`config.mk`:
```
export PLATFORM = asap7
export DESIGN_NAME = light_sequencer
export DESIGN_NICKNAME = d
export VERILOG_FILES = /design/src/rtl/light_sequencer.sv
export SDC_FILE = /design/constraint.sdc
export NUM_CORES = 1
export LEC_CHECK = 0
export BUFFER_PORTS_ARGS = -buffer_cell BUFx2_ASAP7_75t_R
export CORE_ASPECT_RATIO = 0.5
export CORE_MARGIN = 1
export CORE_UTILIZATION = 35
export CORNER = TC
export CTS_CLUSTER_DIAMETER = 30
export DETAILED_ROUTE_END_ITERATION = 8
export SETUP_SLACK_MARGIN = 5.0
export SLEW_MARGIN = 25
export SYNTH_ARGS = -nofsm -noshare
export SYNTH_HDL_FRONTEND = slang
export SYNTH_SLANG_ARGS = --single-unit
```
`constraint.sdc`:
```
# times in ps, capacitances in fF
create_clock -name clock -period 440 [get_ports clock]
set_clock_uncertainty 10 [all_clocks]
set_input_delay 0 -clock clock [delete_from_list [all_inputs] [get_ports clock]]
set_output_delay 0 -clock clock [all_outputs]
set_load 5 [all_outputs]
```
`src/rtl/light_sequencer.sv`:
```
// Traffic-light sequencer: main/side/walk phases, each timed by a seconds counter
// loaded from the downstream-facing parameter store after a short settle window.
module light_sequencer #(
   parameter int VALUE_W     = 4,
   parameter int LOAD_CYCLES = 2
) (
   input  logic               clock,
   input  logic               reset_sync,
   input  logic               one_hz_enable,
   input  logic               sensor_sync,
   input  logic               walk_request_sync,
   input  logic [VALUE_W-1:0] value,
   output logic [1:0]         interval,
   output logic [2:0]         main_lights,
   output logic [2:0]         side_lights,
   output logic               walk_lamp,
   output logic [2:0]         state_dbg
);

   typedef enum logic [2:0] {
      MG     = 3'd0,
      MG_EXT = 3'd1,
      MY     = 3'd2,
      SG     = 3'd3,
      SG_EXT = 3'd4,
      SY     = 3'd5,
      WALK   = 3'd6,
      UNUSED = 3'd7
   } state_t;

   localparam int LC_W = (LOAD_CYCLES > 1) ? $clog2(LOAD_CYCLES) : 1;
   localparam logic [LC_W-1:0] LOAD_LAST = LC_W'(LOAD_CYCLES - 1);

   state_t             state_q, state_d;
   logic               load_q, load_d;
   logic [LC_W-1:0]    load_cnt_q, load_cnt_d;
   logic [VALUE_W-1:0] count_q, count_d;
   logic               walk_pending_q, walk_pending_d;
   logic [1:0]         interval_q, interval_d;
   logic [2:0]         main_q, main_d;
   logic [2:0]         side_q, side_d;
   logic               walk_lamp_q, walk_lamp_d;

   always_comb begin
      state_d        = state_q;
      load_d         = load_q;
      load_cnt_d     = load_cnt_q;
      count_d        = count_q;
      walk_pending_d = walk_pending_q | walk_request_sync;

      if (state_q == UNUSED) begin
         state_d    = MG;
         load_d     = 1'b1;
         load_cnt_d = '0;
      end else if (load_q) begin
         // The store needs one clock to present the new interval's value.
         if (load_cnt_q == LOAD_LAST) begin
            load_d  = 1'b0;
            count_d = (value == '0) ? VALUE_W'(1) : value;
         end else begin
            load_cnt_d = load_cnt_q + 1'b1;
         end
      end else if (one_hz_enable) begin
         if (count_q > VALUE_W'(1)) begin
            count_d = count_q - 1'b1;
         end else begin
            load_d     = 1'b1;
            load_cnt_d = '0;
            case (state_q)
               MG:      state_d = sensor_sync ? MG_EXT : MY;
               MG_EXT:  state_d = MY;
               MY:      state_d = SG;
               SG:      state_d = sensor_sync ? SG_EXT : SY;
               SG_EXT:  state_d = SY;
               SY:      state_d = walk_pending_q ? WALK : MG;
               default: state_d = MG;
            endcase
         end
      end

      if ((state_d == WALK) && (state_q != WALK)) begin
         walk_pending_d = 1'b0;
      end
   end

   // Outputs are decoded from the next state so they register on the state edge.
   always_comb begin
      interval_d  = 2'b00;
      main_d      = 3'b100;
      side_d      = 3'b100;
      walk_lamp_d = 1'b0;
      case (state_d)
         MG_EXT: begin
            interval_d = 2'b01;
            main_d     = 3'b001;
         end
         MY: begin
            interval_d = 2'b10;
            main_d     = 3'b010;
         end
         SG: begin
            side_d = 3'b001;
         end
         SG_EXT: begin
            interval_d = 2'b01;
            side_d     = 3'b001;
         end
         SY: begin
            interval_d = 2'b10;
            side_d     = 3'b010;
         end
         WALK: begin
            interval_d  = 2'b01;
            walk_lamp_d = 1'b1;
         end
         default: begin
            main_d = 3'b001;
         end
      endcase
   end

   always_ff @(posedge clock) begin
      if (reset_sync) begin
         state_q        <= MG;
         load_q         <= 1'b1;
         load_cnt_q     <= '0;
         count_q        <= '0;
         walk_pending_q <= 1'b0;
         interval_q     <= 2'b00;
         main_q         <= 3'b001;
         side_q         <= 3'b100;
         walk_lamp_q    <= 1'b0;
      end else begin
         state_q        <= state_d;
         load_q         <= load_d;
         load_cnt_q     <= load_cnt_d;
         count_q        <= count_d;
         walk_pending_q <= walk_pending_d;
         interval_q     <= interval_d;
         main_q         <= main_d;
         side_q         <= side_d;
         walk_lamp_q    <= walk_lamp_d;
      end
   end

   assign interval    = interval_q;
   assign main_lights = main_q;
   assign side_lights = side_q;
   assign walk_lamp   = walk_lamp_q;
   assign state_dbg   = state_q;

endmodule

```
# Yosys cells after proc, flatten, opt, wreduce, memory -nomap -nowiden
# Index checks and enable logic that the tools add are counted.
[op_classes]
addsub = 2
muxes = 25
reduce_logical = 13
n_eq_ne = 15
order_cmp = 1
bitwise_logic = 2
[ops]
columns = ["op", "n"]
rows = [
  ["$mux W4", 5],
  ["$eq A3 B3 Y1 const B", 6],
  ["$pmux W3 S6", 1],
  ["$mux W3", 5],
  ["$eq A3 B2 Y1 const B", 4],
  ["$pmux W3 S2", 2],
  ["$mux W1", 10],
  ["$reduce_or A2 Y1", 4],
  ["$eq A3 B1 Y1 const B", 2],
  ["$gt A4 B1 Y1 const B", 1],
  ["$logic_not A4 Y1", 1],
  ["$pmux W2 S2", 1],
  ["$reduce_and A4 Y1", 1],
  ["$reduce_bool A2 Y1", 2],
  ["$reduce_or A4 Y1", 1],
  ["$sub A4 B1 Y4 const B", 1],
  ["$logic_not A3 Y1", 1],
  ["$ne A3 B3 Y1 const B", 1],
  ["$reduce_or A3 Y1", 1],
  ["$mux W2", 1],
  ["$ne A2 B1 Y1 const B", 1],
  ["$ne A2 B2 Y1 const B", 1],
  ["$reduce_and A2 Y1", 1],
  ["$add A1 B1 Y1 const B", 1],
  ["3 further kinds", 3],
]
[totals]
register_bits = 19
word_cells = 67
input_bits = 9

# Logic depth before layout (Yosys ltp)
# Gate-level depths: netlist (run 1).
[depth]
ltp_word = 9
depth_mapped = 7
depth_no_buf = 5

# Worst setup path before layout (run 1)
# Ideal clock, no wire load.
[synth_path]
path_type = "flip-flop to flip-flop"
from = "register load_q"
to = "register side_q[0] (netlist: side_lights[0])"
path_buffers = 2
stages_incl_launch_ff = 8
slack_ps = 160.0
setup_time_ps = 20.2
t_arrival_ps = 249.8
period_less_slack_ps = 280.0
cell_sequence = "DFFHQNx1 -> BUFx6f -> AND5x2 -> AND4x1 -> OR3x1 -> BUFx6f -> AO22x1 -> AND3x2"
[synth_between]
elab_chain_cells = 5
[synth_rtl]
columns = ["item", "line", "source"]
rows = [
  ["from (decl)", "35", "logic load_q, load_d;"],
  ["from (signal assigned)", "135", "load_q <= load_d;"],
  ["$mux W3 (*)", "55", "end else if (load_q) begin"],
  ["$mux W3 (*)", "51", "if (state_q == UNUSED) begin"],
  ["$eq A3 B3 Y1 / $eq A3 B2 Y1 (equally long branches)", "92", "case (state_d)"],
  ["$reduce_or A2 Y1 (no source line)", "n/a", ""],
  ["$pmux W3 S2 (*)", "92", ""],
  ["to (signal assigned)", "141", "side_q <= side_d;"],
  ["to (decl)", "41", "logic [2:0] side_q, side_d;"],
]
# Every way passes the cells marked *; elsewhere a longest branch is shown, timed or not.
# A chain may end at the register's enable or synchronous reset.

# Worst setup path after layout (run 1)
# Same ends and word-level chain as after synthesis.

==> impl_results.md, run 1 <==
- Layout area overhead: 17.77%
- Commonest cells in the netlist: INVx1, DFFHQNx1, AND2x2, NAND2x1, AO21x1
- DR WL M3: 105 µm
- TNS Setup: 0 ps
- Core Box Area: 42.63 µm²
- Diode count: 0
- Synth top area share: 36.29%
- Clock sink total: 19
- Final slew viol count: 0
- Critical path type: register to register
- 1st-iter DRT viols: 36
- Worst-skew pair later-pin latency: 46 ps
- GR Overflow Total: 0
- Total wire length: 241 µm
- Final GP Congestion: 0.4808
- Achievable Freq: 3150 MHz
- Synth top area cells: DFFHQNx1, INVx1, AND2x2, NAND2x1, AOI21x1
- CTS H-Tree Depth: 1
- Drt pass-1 iters: 3
- Final setup viols: 0
- WL M2: 102 µm
- Final std cells w/o fill: 180
- Post-DP HPWL: 189.7 µm
- Most frequent cell after synthesis: INVx1
- Synthesized flop and latch total: 19
- Fin. Hold Viols: 0
- Synth Cell Area: 15.27 µm²
- WL M4: 24 µm
- CTS resizes: 0
- Gr usage total: 4.143%
- Cell taking the most area after synthesis: DFFHQNx1
- Capturing element type of the critical path: register
- Total power divided by cell area: 7401 mW/mm²
- Synth Flop Type: DFFHQNx1
- Drt drc: 0
- Vias in the first global route: 1014
- Largest net degree at the start of global routing: 12
- Tmin final: 317.4 ps
- Yosys warnings: 1
- Reg clk slew, reported paths: 32 ps
- Arr. time, crit path: 342 ps
- Initial core utilization: 35.81%
- Mapped Avg Cell Area: 0.1283 µm²
- Setup crit start kind: register
- Share of flip-flops with an asynchronous set or reset: 0%
- Die height: 6.670 µm
- Placed insts: 167
- Post-DRT Antenna Nets: 0
- Worst vdd ir: 0.001908 V
- Top-level I/O count: 21
- DR vias: 1068
- # nets final: 156
- Register area share after synthesis: 36.29%
- Yosys cell types: 33
- Port Buffers: 20
- TritonCTS Buffers: 3
- Die X: 11.34 µm
- Row cnt: 17
- Worst Tran Pin Value: 94.09 ps
- Post-Synthesis Cells: 119
- WL/cell: 1.339 µm
- CTS tree: built
- RSZ-0062 raised after global routing: no
- Net Count, Synth: 128
- Die ar.: 75.63 µm²
- Max-cap violations: 0
- Final period util: 72.14%
- WP data required: 464 ps
- Outcome: finished, final reports clean
- Fraction of layout cells with a size suffix above 1: 39.73%
- Maximum clock insertion buffer count: 2
- First-pass GRT wire length: 405 µm
- Leak pwr: 14.96 nW
- Critical-path maximum fanout: 10
- Relative slew slack: 70.60%
- Clock root buffer master: BUFx2
- Fin Hold WS: 2.806 ps
- Via/cell ratio: 5.933
- Worst hold path type: primary input to register
metal layers:
| metal | part of all wire, % | up-vias | global-route usage [%] |
|---|---|---|---|
| M7 | 0 | - | 0 |
| M6 | 0 | 0 | 0 |
| M5 | 3.7 | 0 | 1.195 |
| M4 | 10 | 13 | 2.223 |
| M3 | 44 | 46 | 7.862 |
| M2 | 42 | 549 | 9.024 |
| M1 | - | 460 | - |
power breakdown:
group          switching (W)  internal (W)  total (W)
logic              0.0000229     0.0000197  0.0000427
clock network      0.0000154    0.00000929  0.0000247
registers         0.00000610     0.0000595  0.0000656
total              0.0000445     0.0000886   0.000133
logic make-up after synthesis:
group / share of synthesized area, %
AO/OA/AOI/OAI: 29.80
buffers and inverters: 10.89
AND/OR/NAND/NOR: 23.02
flip-flops: 36.29
repair_timing:
item                      in CTS  in global routing
hold endpoints to repair       7                  0
setup buffers                  0                  0
hold buffers                   9                  0
worst max-delay path, stage by stage (launching register included):
cell and delay, ps:
DFFHQNx1 85, AND5x2 65, AND4x1 35, OR3x1 45, AO22x1 36, AND3x2 28
state kept, by name, indices dropped and copies added (netlist names):
| signal | count |
|---|---|
| count_q | 4 |
| walk_pending_q | 1 |
| state_dbg | 3 |
| walk_lamp | 1 |
| interval | 2 |
| load_q | 1 |
| main_lights | 3 |
| side_lights | 3 |
| load_cnt_q | 1 |
stage by stage:
step	total power, W	util, %	cell area [µm²]	worst slack [ps]
floorplan	0.0001048	-	15.27	160.0
global placement	0.0001090	39.95	17.03	128.7
detailed placement	0.0001091	39.95	17.03	125.1
CTS	0.0001339	42.17	17.98	124.7
global route	0.0001376	42.17	17.98	115.3
finish	0.0001330	42.17	17.98	122.6
layout by cell type (no fill, tap or decap), types with 4 or more instances in the layout:
cell type	n
INVx1	21
DFFHQNx1	19
NAND2x1	7
AOI21x1	5
AND2x2	7
AND3x1	5
OA21x2	4
AO22x1	4
BUFx2	33
AO21x1	6
OR3x1	4
NOR2x1	4
final timing paths:
kind                                              start                         to  slack [ps]  cells past startpoint
worst max-delay path                  load_q$_SDFF_PP1_  side_lights[0]$_SDFF_PP0_         123                      5
worst min-delay path                           value[0]    count_q[0]$_SDFFE_PP0P_           3                      5
worst max register to register        load_q$_SDFF_PP1_  side_lights[0]$_SDFF_PP0_         123                      5
worst min register to register  load_cnt_q$_SDFFE_PP0P_    load_cnt_q$_SDFFE_PP0P_          50                      1
cell type report:
class	instances	area (µm²)
Fill cell	226	24.65
Sequential cell	19	5.540
Inverter	22	0.9769
Tap cell	34	0.9914
Multi-Input combinational cell	72	8.063
Timing Repair Buffer	29	2.114
Clock buffer	4	0.2916
No activity file was read; power rests on OpenSTA's default activity.
==> run 2: changes to the inputs <==
Settings changed: ABC_AREA set to 1.
Clock period 440 ps to 286 ps, I/O delays scaled along.
==> run 2 against run 1 <==
  * Synthesized cell count up 17%
  * Largest cell class unchanged
  * Critical path type unchanged
  * Final cell count increased by 16%
  * Worst setup slack worse by 110 ps
  * Die area increased by 9.6%
  * Flip-flop and latch count did not move
  * Highest routed layer unchanged
  * Total power grew 66%
  * Critical endpoint is now side_lights[2]$_SDFF_PP1_
==> impl_results.md, run 2 <==
- Max-cap violations: 0 (unchanged)
- Fraction of layout cells with a size suffix above 1: 44.77% (+5.0 points)
- P_int: 0.0001478 W (+67%)
- Commonest cells in the netlist: INVx1, DFFHQNx1, NOR2x1
- Post-synthesis compound-gate area fraction: 22.63% (-7.2 points)
- Top-level I/O count: 21 (unchanged)
- Worst vdd ir: 0.003229 V (+69%)
- Final setup viols: 0 (unchanged)
- Worst-skew pair later-pin latency: 47 ps (about the same)
- Reg2Reg Launch Point: count_q[1]$_SDFFE_PP0P_
- Net Count, Synth: 148 (+16%)
- Final period util: 94.05% (+22 points)
- Synth top area cells: DFFHQNx1, AOI21x1, INVx1, NOR2x1, OAI21x1
- Worst hold start: one_hz_enable
- Final GP Congestion: 0.5388 (+12%)
- Cells along the critical path: NAND2x2 -> NOR2x2 -> NAND2x2 -> OAI21x1 -> NAND2x2 -> NOR2x2 -> INVx2 -> AOI21x1 -> OAI21x1
- # nets final: 182 (+17%)
- Critical path type: register to register
- Die height: 6.958 µm (+4.3%)
- Synth Flop Type: DFFHQNx1
- Sw frac: 33.08% (-0.34 points)
- Maximum clock insertion buffer count: 2 (unchanged)
- Reg clk slew, reported paths: 33 ps (about the same)
- Critical-path maximum fanout: 6 (-4)
- Clk network pwr share: 22.8% (+4.2 points)
- Most frequent cell after synthesis: INVx1
- R2r endpoint: side_lights[2]$_SDFF_PP1_
- Core Box Area: 48.03 µm² (+13%)
- M2 usage: 10.38% (+1.4 points)
- Drt pass-1 iters: 3 (unchanged)
- Achievable Freq: 3718 MHz (+18%)
- Diode count: 0 (unchanged)
- WL/cell: 1.284 µm (-4.1%)
- Grt M3 use: 7.771% (-0.091 points)
- Max reg flops: 4 (unchanged)
- Main combinational cell family by area after synthesis: simple AND/OR/NAND/NOR gates
- Layout area overhead: 19.58%
- Initial core utilization: 35.82% (about the same)
- Share of flip-flops with an asynchronous set or reset: 0% (unchanged)
- Most common cell after layout, fill and taps aside: BUFx2
- Tmin final: 269.0 ps (-48.44 ps)
- TritonCTS Buffers: 3 (unchanged)
- FF-to-FF setup slack: 17 ps (-106 ps)
- Most Frequent Cell on Critical Path: NAND2x2
- Comb pwr share: 33.9% (+1.8 points)
- Hold EP: count_q[0]$_SDFFE_PP0P_
- Synth top area share: 32.20% (-4.1 points)
- Clock root buffer master: BUFx2
- Register area share after synthesis: 32.20% (-4.1 points)
- WHS Path Cells: 4 (-1)
- Post-DP HPWL: 217 µm (+14%)
- Cell taking the most area after synthesis: DFFHQNx1
- Die X: 11.92 µm (+5.1%)
- TNS Setup: 0 ps (unchanged)
- Gr busiest metal: M2
- Yosys warnings: 1 (unchanged)
- Gr usage total: 4.440% (+0.30 points)
- Drt drc: 0 (unchanged)
- 1st-iter DRT viols: 11 (-69%)
- DR vias: 1116 (+4.5%)
- Slowest stage delay, CP: 80 ps (-5 ps)
- Capturing element type of the critical path: register
- RSZ-0062 raised after global routing: no
- First-pass GRT wire length: 471 µm (+16%)
- Placed insts: 194 (+16%)
- Vias in the first global route: 1125 (+11%)
- Worst hold path type: primary input to register
- Outcome: finished, final reports clean
- Most frequent cells in the layout: BUFx2, INVx1, DFFHQNx1
- Post-DRT Antenna Nets: 0 (unchanged)
- Post-synthesis xor/xnor area fraction: 1.864% (+1.9 points)
- CTS tree: built
- Dpl cell area: 19.38 µm² (+14%)
- Post-Synthesis Cells: 139 (+17%)
- Simple-gate share of the synthesized area: 29.66% (+6.6 points)
- Arr. time, crit path: 292 ps (-49 ps)
- Clock sink total: 19 (unchanged)
- Relative slew slack: 75.51% (+4.9 points)
- Postcts setup bufs: 0 (unchanged)
- Switching pwr: 0.00007308 W (+64%)
- Mapped Avg Cell Area: 0.1238 µm² (-3.5%)
- Adder-Cell Fraction of Synth Area: 0% (unchanged)
- Register bank with the most flops: count_q
- Largest net degree at the start of global routing: 12 (unchanged)
- GR Overflow Total: 0 (unchanged)
- Synthesized flop and latch total: 19 (unchanged)
- Worst Tran Pin Value: 78.37 ps (-15.72 ps)
- Final slew viol count: 0 (unchanged)
- Die ar.: 82.90 µm² (+9.6%)
- Critical path origin: count_q[1]$_SDFFE_PP0P_
- Reg power frac: 43.3% (-6.0 points)
- Port Buffers: 20 (unchanged)
- Row cnt: 18 (+1)
- Final std cells w/o fill: 208 (+16%)
- Slowest CP cell: DFFHQNx2
- Leak pwr: 18.45 nW (+23%)
- Total power divided by cell area: 10740 mW/mm² (+45%)
- Fin. Hold Viols: 0 (unchanged)
- Total wire length: 267 µm (+11%)
- Setup crit start kind: register
- CTS H-Tree Depth: 1 (unchanged)
- Yosys cell types: 30 (-9.1%)
- Via/cell ratio: 5.365 (-9.6%)
- Design area: 20.57 µm² (+14%)
- Synth Cell Area: 17.20 µm² (+13%)
- WP data required: 309 ps (-155 ps)
- Global-route M4 utilization: 2.226% (about the same)
- Reg2reg path depth: 9 (+4)
## run 2: cell families (layout without fill, tap and decap cells)
| kind of cell | count (synthesis) | after routing |
|---|---|---|
| flops | 19 | 19 |
| simple gates | 44 | 44 |
| xor+xnor | 2 | 2 |
| buf+inv | 39 | 72 |
| compound gates | 35 | 35 |
## run 2: area by class of cell
cell class,instances,area (µm²)
Clock buffer,4,0.4228
Timing Repair Buffer,35,2.624
Multi-Input combinational cell,81,9.317
Fill cell,256,27.45
Inverter,33,1.575
Tap cell,36,1.050
Sequential cell,19,5.584
## run 2: power by group through the flow
stage,clock network (W),logic (W),registers [W]
finish,0.0000504,0.0000748,0.0000957
global placement,0,0.0000725,0.0000988
floorplan,0,0.0000672,0.0000964
detailed placement,0,0.0000725,0.0000989
global route,0.0000536,0.0000784,0.0000962
CTS,0.0000515,0.0000754,0.0000953
## run 2: timing repair
item | CTS | global route
resized for setup | 0 | 3
endpoints found under the setup margin | 0 | 4
hold buffers | 10 | 0
hold endpoints to repair | 13 | 0
## run 2: critical path, delay by kind of cell (launching register included)
| kind | cells | cell delay [ps] |
|---|---|---|
| DFF | 1 | 80 |
| and+or+nand+nor | 5 | 111 |
| AOI/OAI and AO/OA | 3 | 39 |
| buffers and inverters | 1 | 13 |
## run 2: worst max-delay path by stage
| stage | slack, ps | endpoint | cells after the start |
|---|---|---|---|
| finish | 17 | side_lights[2]$_SDFF_PP1_ | 9 |
| global route | 5 | side_lights[2]$_SDFF_PP1_ | 9 |
| CTS | 14 | side_lights[2]$_SDFF_PP1_ | 9 |
| detailed placement | 15 | main_lights[2]$_SDFF_PP0_ | 7 |
| global placement | 16 | side_lights[2]$_SDFF_PP1_ | 9 |
| floorplan | 29 | main_lights[2]$_SDFF_PP0_ | 8 |
## run 2: layer usage
| layer | up-vias | wire length [µm] |
|---|---|---|
| M7 | - | 0 |
| M6 | 0 | 0 |
| M5 | 0 | 9 |
| M4 | 9 | 26 |
| M3 | 42 | 113 |
| M2 | 575 | 118 |
| M1 | 490 | - |
## run 2: through the flow
| step | setup WS (ps) | power [W] | utilization, % | hold WS, ps |
|---|---|---|---|---|
| 3_5_place_dp | 15.31 | 0.0001714 | 40.35 | 26.94 |
| 5_1_grt | 5.212 | 0.0002282 | 42.84 | 2.541 |
| 3_3_place_gp | 15.71 | 0.0001712 | 40.35 | 26.37 |
| 2_1_floorplan | 28.71 | 0.0001637 | - | 9.874 |
| 4_1_cts | 14.03 | 0.0002223 | 42.74 | 3.234 |
| 6_report | 17.01 | 0.0002209 | 42.84 | 3.459 |
==> run 3: changes to the inputs <==
Settings changed: CORE_UTILIZATION 35 to 51, PLACE_DENSITY set to 0.77.
==> run 3 against run 2 <==
  * Final area increased by 0.78%
  * Total power increased by 0.45%
  * Critical path type unchanged
  * Via count increased by 2.2%
  * Clock-buffer cell count unchanged
  * Utilization increased by 24 points
  * Worst hold slack got worse by 0.21 ps
==> impl_results.md, run 3 (synthesis results as in run 2) <==
- Row cnt: 14 (-4)
- Fraction of layout cells with a size suffix above 1: 46.02% (+1.3 points)
- Critical path type: register to register
- Final period util: 95.37% (+1.3 points)
- TritonCTS Buffers: 3 (unchanged)
- Drt drc: 0 (unchanged)
- Capturing element type of the critical path: register
- Worst hold path type: primary input to register
- Gr usage total: 5.658% (+1.2 points)
- Reg2reg path depth: 9 (unchanged)
- Reg power frac: 43.0% (-0.3 points)
- Most Frequent Cell on Critical Path: OAI21x1
- Largest net degree at the start of global routing: 12 (unchanged)
- Total power divided by cell area: 10700 mW/mm² (-0.33%)
- Filler cell count: 156 (-39%)
- Diode count: 0 (unchanged)
- Maximum clock insertion buffer count: 2 (unchanged)
- Final slew viol count: 0 (unchanged)
- CTS H-Tree Depth: 1 (unchanged)
- Register bank with the most flops: count_q
- CTS tree: built
- Die height: 6.107 µm (-12%)
- GR Overflow Total: 0 (unchanged)
- Slowest stage delay, CP: 77 ps (-3 ps)
- Hold EP: count_q[0]$_SDFFE_PP0P_
- Tmin final: 272.8 ps (+3.786 ps)
- Cells along the critical path: BUFx6f -> NOR2x2 -> INVx1 -> NAND3x1 -> OAI21x1 -> AND2x4 -> INVx3 -> OAI21x1 -> AOI21x1
- Clock sink total: 19 (unchanged)
- Slowest CP cell: DFFHQNx2
- Final setup viols: 0 (unchanged)
- R2r endpoint: main_lights[2]$_SDFF_PP0_
- Initial core utilization: 55.82% (+20 points)
- # nets final: 186 (+2.2%)
- Final GP Congestion: 0.5103 (-5.3%)
- WHS Path Cells: 4 (unchanged)
- Worst vdd ir: 0.002421 V (-25%)
- DR WL M3: 122 µm (+8.0%)
- P_int: 0.0001488 W (+0.64%)
- Port Buffers: 20 (unchanged)
- Reg2Reg Launch Point: state_dbg[1]$_SDFF_PP0_
- Worst-skew pair later-pin latency: 46 ps (about the same)
- Die ar.: 62.37 µm² (-25%)
- Switching pwr: 0.00007313 W (about the same)
- Most common cell after layout, fill and taps aside: BUFx2
- Reg clk slew, reported paths: 33 ps (about the same)
- WP data required: 311 ps (+2 ps)
- Achievable Freq: 3666 MHz (-1.4%)
- Critical-path maximum fanout: 5 (-1)
- Post-DRT Antenna Nets: 0 (unchanged)
- Clk network pwr share: 22.6% (-0.2 points)
- Via/cell ratio: 5.588 (+4.2%)
- Top-level I/O count: 21 (unchanged)
- Fin. Hold Viols: 0 (unchanged)
- Worst hold start: one_hz_enable
- Clock root buffer master: BUFx2
- TNS Setup: 0 ps (unchanged)
- Setup crit start kind: register
- Total wire length: 259 µm (-3.0%)
- Max reg flops: 4 (unchanged)
- First-pass GRT wire length: 437 µm (-7.2%)
- Fin Hold WS: 3.254 ps (-0.2053 ps)
- Comb pwr share: 34.4% (+0.5 points)
- WL M4: 29 µm (+12%)
- Leak pwr: 19.30 nW (+4.6%)
- 1st-iter DRT viols: 2 (-9)
- Drt pass-1 iters: 2 (-1)
- DR vias: 1140 (+2.2%)
- Post-DP HPWL: 205.4 µm (-5.3%)
- WL/cell: 1.270 µm (-1.1%)
- Core Box Area: 30.82 µm² (-36%)
- Vias in the first global route: 1074 (-4.5%)
- Sw frac: 32.95% (-0.13 points)
- Arr. time, crit path: 298 ps (+6 ps)
- Layout area overhead: 20.51%
- FF-to-FF setup slack: 13 ps (-4 ps)
- Relative slew slack: 77.96% (+2.5 points)
- Die X: 10.21 µm (-14%)
- WL M2: 100 µm (-15%)
- Worst Tran Pin Value: 70.52 ps (-7.846 ps)
- Outcome: finished, final reports clean
- Max-cap violations: 0 (unchanged)
- RSZ-0062 raised after global routing: no
- Most frequent cells in the layout: BUFx2, INVx1, DFFHQNx1
-- run 3: cell count changes in the layout (fill, tap and decap cells not counted) --
cell | before | now
BUFx2 | 33 | 34
BUFx3 | 5 | 7
BUFx6f | 0 | 1
-- run 3: layout make-up --
cell class	instances	area (µm²)	area share [%]
inverter	33	1.575	7.595
clock buffer	4	0.4228	2.039
sequential	19	5.584	26.93
multi-input combinational	81	9.317	44.94
timing repair buffer	39	3.018	14.56
tap	28	0.8165	3.938
-- run 3: timing repair --
action                                 in CTS  in global routing
resized for setup                           0                  3
hold buffers                               11                  0
setup buffers                               0                  3
endpoints found under the hold margin      13                  0
setup endpoints to repair                   0                  4
-- run 3: stage by stage --
| step | setup slack, ps | utilization, % | instances | instance area, µm² | power, W |
|---|---|---|---|---|---|
| after floorplan | 28.71 | - | 139 | 17.20 | 0.0001637 |
| after global placement | 9.236 | 62.11 | 186 | 19.14 | 0.0001708 |
| after detailed placement | 7.034 | 62.11 | 186 | 19.14 | 0.0001711 |
| after CTS | 5.630 | 66.08 | 201 | 20.37 | 0.0002214 |
| after global routing | 4.098 | 67.27 | 204 | 20.73 | 0.0002291 |
| final | 13.23 | 67.27 | 204 | 20.73 | 0.0002219 |
-- run 3: worst max path at each step --
stage / from / to / slack (ps)
final: state_dbg[1]$_SDFF_PP0_ / main_lights[2]$_SDFF_PP0_ / 13
after global routing: state_dbg[1]$_SDFF_PP0_ / main_lights[2]$_SDFF_PP0_ / 4
after CTS: state_dbg[1]$_SDFF_PP0_ / side_lights[2]$_SDFF_PP1_ / 6
after detailed placement: state_dbg[1]$_SDFF_PP0_ / side_lights[2]$_SDFF_PP1_ / 7
after global placement: state_dbg[1]$_SDFF_PP0_ / main_lights[2]$_SDFF_PP0_ / 9
after floorplan: count_q[2]$_SDFFE_PP0P_ / main_lights[2]$_SDFF_PP0_ / 29
-- run 3: metal layers --
metal,vias up,global-route usage [%],share of wire [%]
M7,-,0,0
M6,0,0,0
M5,0,1.550,2.3
M1,498,-,-
M2,580,11.35,39
M4,10,3.340,11
M3,52,11.35,47
-- run 3: power groups by stage --
stage	Clock, W	Sequential, W	Combinational, W
floorplan	0	0.0000964	0.0000672
global placement	0	0.0000988	0.0000720
detailed placement	0	0.0000989	0.0000722
CTS	0.0000507	0.0000954	0.0000753
global route	0.0000532	0.0000959	0.0000799
finish	0.0000502	0.0000954	0.0000763
-- run 3: worst max-delay path, delay by kind of cell (launching register included) --
family,cells,cell delay (ps)
flops,1,77
simple gates,3,66
compound gates,3,52
buf+inv,3,54
